==> src/rtl/stat_pkg.sv <==
// Shared types and defaults for the statistics path: FSM states, default
// sample geometry and the result-word width used by all statistics units.
package stat_pkg;

  typedef enum logic [1:0] {
    ACCUM,
    DIVIDE,
    OUTPUT
  } stat_state_t;

  localparam int STAT_DATA_W = 16;
  localparam int STAT_MAX_N  = 256;
  localparam int RESULT_W    = 32;

endpackage

==> src/rtl/stat_seq_divider.sv <==
// Unsigned restoring divider, one quotient bit per cycle. The start edge
// already retires the first bit, so a full quotient takes SUM_W edges.
module stat_seq_divider #(
  parameter int SUM_W = 24,
  parameter int CNT_W = 9
) (
  input  logic             clk,
  input  logic             rst,
  input  logic             start,
  input  logic [SUM_W-1:0] dividend,
  input  logic [CNT_W-1:0] divisor,
  output logic             busy,
  output logic             done,
  output logic [SUM_W-1:0] quotient
);

  localparam int ITER_W = $clog2(SUM_W);

  logic [CNT_W-1:0]  rem_q, div_q;
  logic [SUM_W-1:0]  dq_q;
  logic [ITER_W-1:0] iter_q;

  logic [CNT_W-1:0]  rem_in, rem_out, dsr;
  logic [SUM_W-1:0]  dq_in, dq_out;
  logic [CNT_W:0]    trial;

  // One restoring step; dividend bits shift out of dq while quotient bits
  // shift in, so dq holds the quotient after the final step.
  always_comb begin
    // NOTE: every combinational output gets a default first so no path can infer a latch.
    rem_out = '0;
    dq_out  = '0;
    rem_in  = start ? '0       : rem_q;
    dq_in   = start ? dividend : dq_q;
    dsr     = start ? divisor  : div_q;
    trial   = {rem_in, dq_in[SUM_W-1]};
    if (trial >= {1'b0, dsr}) begin
      rem_out = CNT_W'(trial - {1'b0, dsr});
      dq_out  = {dq_in[SUM_W-2:0], 1'b1};
    end else begin
      rem_out = trial[CNT_W-1:0];
      dq_out  = {dq_in[SUM_W-2:0], 1'b0};
    end
  end

  always_ff @(posedge clk) begin
    // NOTE: sequential state uses <= so every register samples pre-edge values.
    if (rst) begin
      rem_q  <= '0;
      div_q  <= '0;
      dq_q   <= '0;
      iter_q <= '0;
      busy   <= 1'b0;
      done   <= 1'b0;
    end else begin
      done <= 1'b0;
      if (start) begin
        rem_q  <= rem_out;
        dq_q   <= dq_out;
        div_q  <= divisor;
        iter_q <= ITER_W'(1);
        busy   <= 1'b1;
      end else if (busy) begin
        rem_q  <= rem_out;
        dq_q   <= dq_out;
        iter_q <= iter_q + 1'b1;
        if (iter_q == ITER_W'(SUM_W - 1)) begin
          busy <= 1'b0;
          done <= 1'b1;
        end
      end
    end
  end

  assign quotient = dq_q;

endmodule

==> src/rtl/stat_stream_accumulator.sv <==
// Streaming N-sample statistics: running sum/max/min over a handshaked set,
// then a sequential mean divide, presenting a held result word set.
module stat_stream_accumulator
  import stat_pkg::*;
#(
  parameter int DATA_W = STAT_DATA_W,
  parameter int MAX_N  = STAT_MAX_N,
  parameter int CNT_W  = $clog2(MAX_N + 1)
) (
  input  logic                     clk,
  input  logic                     rst,
  input  logic                     in_valid,
  output logic                     in_ready,
  input  logic signed [DATA_W-1:0] in_data,
  input  logic                     in_last,
  output logic                     out_valid,
  input  logic                     out_ready,
  output logic [RESULT_W-1:0]      out_mean,
  output logic [RESULT_W-1:0]      out_max,
  output logic [RESULT_W-1:0]      out_min,
  output logic [CNT_W-1:0]         out_count,
  output logic                     out_truncated
);

  localparam int SUM_W = DATA_W + $clog2(MAX_N);

  stat_state_t state_q, state_d;

  logic signed [SUM_W:0]    sum_q, sum_d;
  logic [CNT_W-1:0]         count_q, count_d;
  logic signed [DATA_W-1:0] max_q, min_q;
  logic                     trunc_q;

  logic                     hs, close;
  logic [SUM_W-1:0]         div_dividend, div_quotient;
  logic                     div_busy, div_done;
  logic signed [RESULT_W-1:0] q_ext, mean_d;

  assign in_ready  = (state_q == ACCUM) && !rst;
  assign out_valid = (state_q == OUTPUT);

  assign hs      = in_valid && in_ready;
  assign sum_d   = sum_q + {{(SUM_W + 1 - DATA_W){in_data[DATA_W-1]}}, in_data};
  assign count_d = count_q + 1'b1;
  assign close   = hs && (in_last || count_d == CNT_W'(MAX_N));

  // The divider starts on the closing edge from the post-update sum/count.
  assign div_dividend = sum_d[SUM_W] ? SUM_W'(-sum_d) : SUM_W'(sum_d);

  stat_seq_divider #(
    .SUM_W (SUM_W),
    .CNT_W (CNT_W)
  ) u_div (
    .clk      (clk),
    .rst      (rst),
    .start    (close),
    .dividend (div_dividend),
    .divisor  (count_d),
    .busy     (div_busy),
    .done     (div_done),
    .quotient (div_quotient)
  );

  // Sum stays intact through DIVIDE, so its sign drives the fix-up.
  assign q_ext  = RESULT_W'(div_quotient);
  assign mean_d = sum_q[SUM_W] ? -q_ext : q_ext;

  always_ff @(posedge clk) begin
    if (rst) state_q <= ACCUM;
    else     state_q <= state_d;
  end

  always_comb begin
    state_d = state_q;
    case (state_q)
      ACCUM:   if (close)                  state_d = DIVIDE;
      DIVIDE:  if (div_done && !div_busy)  state_d = OUTPUT;
      OUTPUT:  if (out_ready)              state_d = ACCUM;
      default:                             state_d = ACCUM;
    endcase
  end

  always_ff @(posedge clk) begin
    if (rst) begin
      sum_q         <= '0;
      count_q       <= '0;
      max_q         <= '0;
      min_q         <= '0;
      trunc_q       <= 1'b0;
      out_mean      <= '0;
      out_max       <= '0;
      out_min       <= '0;
      out_count     <= '0;
      out_truncated <= 1'b0;
    end else begin
      case (state_q)
        ACCUM: if (hs) begin
          sum_q   <= sum_d;
          count_q <= count_d;
          // An empty count marks the first sample of a set.
          if (count_q == '0) begin
            max_q <= in_data;
            min_q <= in_data;
          end else begin
            if (in_data > max_q) max_q <= in_data;
            if (in_data < min_q) min_q <= in_data;
          end
          if (close) trunc_q <= !in_last;
        end
        DIVIDE: if (div_done) begin
          out_mean      <= mean_d;
          out_max       <= RESULT_W'(max_q);
          out_min       <= RESULT_W'(min_q);
          out_count     <= count_q;
          out_truncated <= trunc_q;
        end
        OUTPUT: if (out_ready) begin
          sum_q   <= '0;
          count_q <= '0;
          max_q   <= '0;
          min_q   <= '0;
          trunc_q <= 1'b0;
        end
        default: ;
      endcase
    end
  end

endmodule

==> config.mk <==
export PLATFORM = asap7
export DESIGN_NAME = stat_stream_accumulator
export DESIGN_NICKNAME = d
export VERILOG_FILES = /design/src/rtl/stat_pkg.sv /design/src/rtl/stat_seq_divider.sv /design/src/rtl/stat_stream_accumulator.sv
export SDC_FILE = /design/constraint.sdc
export NUM_CORES = 1
export LEC_CHECK = 0
export ABC_AREA = 1
export ABC_CLOCK_PERIOD_IN_PS = 610
export BUFFER_PORTS_ARGS = -buffer_cell BUFx2_ASAP7_75t_R
export CORE_MARGIN = 1
export CORE_UTILIZATION = 38
export CORNER = TC
export DETAILED_ROUTE_END_ITERATION = 10
export SLEW_MARGIN = 30
export SYNTH_ARGS = -nofsm -noshare
export SYNTH_HDL_FRONTEND = slang
export SYNTH_HIERARCHICAL = 1
export SYNTH_MINIMUM_KEEP_SIZE = 0
export SYNTH_SLANG_ARGS = --single-unit
==> constraint.sdc <==
# times in ps, capacitances in fF
create_clock -name clk -period 610 [get_ports clk]
set_clock_uncertainty 10 [all_clocks]
set_input_delay 122 -clock clk [delete_from_list [all_inputs] [get_ports clk]]
set_output_delay 122 -clock clk [all_outputs]
set_load 1 [all_outputs]
### Word level (Yosys, flattened, before mapping)

Index checks and enable logic that the tools add are counted.

* memories: 0
* ROM bits: 0
* flip-flop bits (word level): 192
* output and inout bits: 108
* memory bits (writable): 0
* latch bits: 0
* logic and storage cells: 98

* mux-type cells: 40
* equality and inequality tests: 10
* div/mod/pow operators: 0
* add/subtract/negate cells: 6
* reductions and logical operators: 20
* order comparisons: 3
* shift-type cells: 0
* multiply operators: 0
* bitwise logic cells: 1

Operators by type and width (number)
* $mux W16: 7
* $mux W24: 4
* $pmux W16 S2: 2
* $mux W9: 7
* $mux W25: 2
* $pmux W25 S2: 1
* $mux W32: 1
* $neg A24 Y32: 1
* $add A25 B25 Y25: 1
* $neg A24 Y24: 1
* $pmux W9 S2: 1
* $gt A16 B16 Y1: 1
* $lt A16 B16 Y1: 1
* $reduce_and A4 Y1: 3
* $ge A10 B9 Y1: 1
* $mux W1: 10
* $add A9 B1 Y9 const B: 1
* $eq A9 B9 Y1 const B: 1
* $logic_not A9 Y1: 1
* $sub A9 B9 Y9: 1
* $mux W2: 3
* $ne A3 B1 Y1 const B: 2
* $pmux W2 S3: 1
* $reduce_and A3 Y1: 2
* other kinds (16): 24

### Longest topological paths before layout

* word-level depth: 9
* mapped depth: 27

### Hierarchy

Netlist, hierarchy kept.

By module, submodules not included
* stat_stream_accumulator: seq. area each 39.658 µm², area each 150.247 µm², cells an instance 1289, times used 1
* stat_seq_divider: seq. area each 14.288 µm², area each 48.624 µm², cells an instance 419, times used 1

### Least setup slack after synthesis

No wires, ideal clock.

* kind: input-to-reg
* start: input port in_data[0]
* end: register u_div.rem_q[7]
* data arrival time: 639.0 ps
* setup slack: -60.6 ps
* library setup time: 21.6 ps
* path buffers: 0
* required time: 578.4 ps
* cell stages on the path: 26
* cell sequence: NAND2x1 INVx1 FAx1 INVx1 NOR2x1 OAI21x1 INVx1 OAI21x1 NOR2x1 NAND3x1 NOR2x1 NAND2x1 NOR3x1 NAND2x1 OAI21x1 XOR2x1 AND2x2 NOR2x1 NAND2x1 AOI21x1 OAI21x1 NAND2x1 AOI21x1 OAI21x1 NAND2x1 AOI21x1

* word-level cells in the longest chain between the ends: 8
* elaborated cells between the ends (all ways): 9
* those cells by class: add/sub: 3; order compare: 1; mux: 5

Ends and longest elaborated chain
* start: declaration: RTL line stat_stream_accumulator.sv:14 `input logic signed [DATA_W-1:0] in_data,`
* $add A25 B25 Y25 (*): RTL line stat_stream_accumulator.sv:43 `assign sum_d = sum_q + {{(SUM_W + 1 - DATA_W){in_data[DATA_W-1]}}, in_data};`
* $neg A24 Y24: RTL line stat_stream_accumulator.sv:48 `assign div_dividend = sum_d[SUM_W] ? SUM_W'(-sum_d) : SUM_W'(sum_d);`
* $mux W24 (*): RTL line stat_stream_accumulator.sv:48
* via div_dividend[23]: RTL line stat_stream_accumulator.sv:35 `logic [SUM_W-1:0] div_dividend, div_quotient;`
* $mux W24 (*): RTL line stat_seq_divider.sv:34 `dq_in = start ? dividend : dq_q;`
* $sub A9 B9 Y9 / $ge A10 B9 Y1 (equally long branches): RTL line stat_seq_divider.sv:38, stat_seq_divider.sv:37
* $mux W9 (*): RTL line stat_seq_divider.sv:37 `if (trial >= {1'b0, dsr}) begin`
* $mux W9: RTL line stat_seq_divider.sv:63 `end else if (busy) begin`
* $mux W9 (*): RTL line stat_seq_divider.sv:57 `if (start) begin`
* end signal: assignment: RTL line stat_seq_divider.sv:58 `rem_q <= rem_out;`
* end signal: assignment: RTL line stat_seq_divider.sv:64 `rem_q <= rem_out;`
* end: declaration: RTL line stat_seq_divider.sv:19 `logic [CNT_W-1:0] rem_q, div_q;`

Mark *: on every way through the listed nets, which the timed path passes. The rest lies on a longest branch. The select of a mux whose other input is x is not followed.
A chain may end at the register's enable or synchronous reset.

### Worst setup path after layout

* start: register sum_q[0]
* end: register u_div.rem_q[5]

* word-level cells in the longest chain between the ends: 8
* elaborated cells between the ends (all ways): 9
* those cells by class: add/sub: 3; order compare: 1; mux: 5

Ends and longest elaborated chain
* start: declaration: RTL line stat_stream_accumulator.sv:29 `logic signed [SUM_W:0] sum_q, sum_d;`
* start signal: assignment: RTL line stat_stream_accumulator.sv:98 `sum_q <= sum_d;`
* $add A25 B25 Y25 (*): RTL line stat_stream_accumulator.sv:43
* $neg A24 Y24: RTL line stat_stream_accumulator.sv:48
* $mux W24 (*): RTL line stat_stream_accumulator.sv:48
* via div_dividend[23]: RTL line stat_stream_accumulator.sv:35
* $mux W24 (*): RTL line stat_seq_divider.sv:34
* $sub A9 B9 Y9 / $ge A10 B9 Y1 (equally long branches): RTL line stat_seq_divider.sv:38, stat_seq_divider.sv:37
* $mux W9 (*): RTL line stat_seq_divider.sv:37
* $mux W9: RTL line stat_seq_divider.sv:63
* $mux W9 (*): RTL line stat_seq_divider.sv:57

Marks and branches as above.

==> results.yml <==
worst_setup_path:
  crit_buf_inv: 4
  path_class: "flip-flop to flip-flop"
  start_kind: "flip-flop"
  cp_slowest_cell: "FAx1"
  crit_fanout: 4
  cp-end-kind: "flip-flop"
  cp_top_family: "simple AND/OR/NAND/NOR gates"
  cp_slowest_stage_delay_ps: 69
  arrival_ps: 668
  critical_path_required_ps: 662
grt:
  use_m2: 0.2241
  top_usage_layer: "M2"
  track_usage: 0.08913
  grt.overflow.total: 0
  grt_pass1_wl_mm: 6.929
  grt_max_degree: 98
  grt_pass1_vias: 13000
  m3_usage: 0.1673
  grt_use_m4: 0.02485
pwr:
  power_frac_seq: 0.281
  power_leakage_nw: 222.1
  comb_power_share: 0.440
  power_density_mw_per_mm2: 6511
  p_sw_w: 0.0005548
  internal_power_w: 0.0009195
  ir_drop_uv: 2605
  netSwitchingFraction: 0.3762
  p_total_w: 0.001474
  p_clk_frac: 0.279
floorplan:
  num_rows: 84
  fp.dieH_um: 24.88
  die_w_um: 24.88
  coreArea_um2: 518.1
  die_area_um2: 618.8
  start_util: 0.3839
  io_pins: 129
clock_tree:
  cts_tree: "built"
  h-tree-depth: 4
  worstSkewPairLatency_ps: 89
  cts_root_buf: "BUFx8"
  cts.sinks: 185
  numCtsBuffers: 17
  clk_pin_slew_ps: 15
  hold_buffers: 0
  cts.path.max_buffers: 2
cells_and_area:
  multiInputGateArea_um2: 121.5
  nNetsFinal: 1913
  final_area_um2: 226.4
  n_fill_cell: 2634
  syn_to_final_growth_pct: 13.86
  regArea_um2: 53.95
  drive_gt1_frac: 0.3773
  final_common_cell: "INVx1"
  layout_common_cells: "INVx1, DFFHQNx1, BUFx3"
  antenna_cells: 0
place:
  gp_congestion: 0.5796
  hpwlAfterDp_mm: 3.491
  port_buffers: 128
  placed_area_um2: 215.6
  place_ws_ps: -77.73
sta:
  grt_setup_unrepaired: "true"
  max_freq_mhz: 1623
  hold_viol: 0
  slew_headroom: 0.3273
  finalSetupViolCount: 6
  post-route-worst-setup-slack_ps: -6.268
  min_period_ps: 616.3
  finalCritPeriodShare: 1.010
  slew_violations: 0
  worst_pin_slew_ps: 215.3
detailed_routing:
  drtPass1Iterations: 4
  detail_route.wl_per_cell_um: 2.172
  wl_m2_mm: 2.041
  routed_via_density: 6.858
  vias: 14200
  antenna_left: 0
  wl_mm: 4.499
  wl_m4_um: 346
  drt_iter0_drc: 178
  route.detailed.drc: 0
  dr_wl_m3_mm: 2.031
synthesis:
  yosysTopAreaCell: "DFFHQNx1"
  ys_warn_count: 33
  synth_area_per_cell_um2: 0.1164
  ys_seq_area_frac: 0.2713
  synth_cell_types: 45
  synth.area.top_cells: "DFFHQNx1, OA21x2, XOR2x2, NAND2x1, AOI21x1"
  syn_nets: 1730
  ys_async_sr_fraction: 0
  synth_top_flop_cell: "DFFHQNx1"
  synth_top_area_frac: 0.2713
  synth_seq_cells: 185
  synth_area_um2: 198.9
  synth_cells: 1708
outcome:
  failed_checks: "negative setup slack"
  status: "finished with violations"
min_path:
  hold_path.class: "flip-flop to flip-flop"
job:
  drv_cap: 0
## Yosys cell counts, types with 4 or more instances
| cell type | instances |
|---|---|
| AND2x2 | 91 |
| AND3x1 | 33 |
| AO21x1 | 84 |
| AO22x1 | 23 |
| AO32x1 | 22 |
| AOI21x1 | 106 |
| AOI22x1 | 11 |
| BUFx2 | 100 |
| BUFx6f | 13 |
| DFFHQNx1 | 185 |
| INVx1 | 280 |
| INVx2 | 11 |
| NAND2x1 | 142 |
| NAND2x2 | 7 |
| NAND3x1 | 31 |
| NOR2x1 | 131 |
| NOR2x2 | 20 |
| NOR3x1 | 10 |
| OA211x2 | 4 |
| OA21x2 | 144 |
| OAI21x1 | 99 |
| OR2x2 | 4 |
| OR3x1 | 14 |
| XNOR2x2 | 23 |
| XOR2x2 | 79 |
## metrics by stage
stage,util,setup TNS (ps),instances,hold slack (ps)
after floorplan,-,-415.8,1708,41.38
after global placement,0.4162,-614.7,2023,42.64
after detailed placement,0.4162,-675.6,2023,43.22
after CTS,0.4347,-3.567,2063,43.27
after global routing,0.4371,-314.8,2071,45.22
final,0.4371,-20.35,2071,42.65
## final timing paths
path / start / depth (start not counted) / slack [ps] / to
min reg2reg: out_truncated$_SDFFE_PP0P_ / 1 / 43 / out_truncated$_SDFFE_PP0P_
max: sum_q[0]$_SDFFE_PP0P_ / 27 / -6 / u_div/rem_q[5]$_SDFFE_PP0P_
max reg2reg: sum_q[0]$_SDFFE_PP0P_ / 27 / -6 / u_div/rem_q[5]$_SDFFE_PP0P_
min: out_truncated$_SDFFE_PP0P_ / 1 / 43 / out_truncated$_SDFFE_PP0P_
## power by group through the flow
stage | clock network, W | logic, W | registers [W]
final | 0.000411 | 0.000649 | 0.000415
after detailed placement | 0 | 0.000628 | 0.000426
after floorplan | 0 | 0.000524 | 0.000421
after global placement | 0 | 0.000624 | 0.000426
after CTS | 0.000416 | 0.000647 | 0.000415
after global routing | 0.000428 | 0.000679 | 0.000415
## worst reg2reg max path, delay by kind of cell, from the launching register on
family / cells / stage delay (ps)
AO/OA/AOI/OAI: 8 / 130
adder cells (fa/ha/maj): 1 / 69
AND/OR/NAND/NOR: 13 / 235
flip-flops: 1 / 58
XOR/XNOR: 1 / 29
buffers and inverters: 4 / 64
## routing by layer
layer	part of all wire	up-vias
M1	-	5777
M2	0.45	7750
M3	0.45	593
M4	0.077	82
M5	0.018	0
M6	0	0
M7	0	-
## repair_timing
action / 4_1_cts / 5_1_grt
pin swaps: 10 / 11
resized for setup: 2 / 1
endpoints found under the setup margin: 7 / 10
hold endpoints to repair: 0 / 0
setup buffers: 9 / 6
## registers in the layout, indices dropped and copies added, names as in the netlist
register        count
out_min            16
state_q             2
u_div/done          1
trunc_q             1
max_q              16
out_max            16
out_truncated       1
u_div/div_q         9
u_div/busy          1
count_q             9
u_div/quotient     24
out_count           9
sum_q              25
min_q              16
out_mean           25
u_div/iter_q        5
u_div/rem_q         9
## cell families (layout without fill, tap and decap cells)
group	Yosys count	in the layout	synth area share
AO/OA/AOI/OAI	505	505	0.2795
AND/OR/NAND/NOR	491	491	0.2411
buffers and inverters	417	612	0.1188
flip-flops	185	185	0.2713
XOR/XNOR	108	108	0.08754
adder cells (fa/ha/maj)	2	2	0.001686
## layout make-up
type	count	area share
clock buffer	20	0.02782
clock inverter	11	0.01062
inverter	295	0.05866
multi-input combinational	1106	0.5364
sequential	185	0.2382
tap	168	0.02163
timing repair buffer	286	0.1066
(Power assumes the default switching activity.)
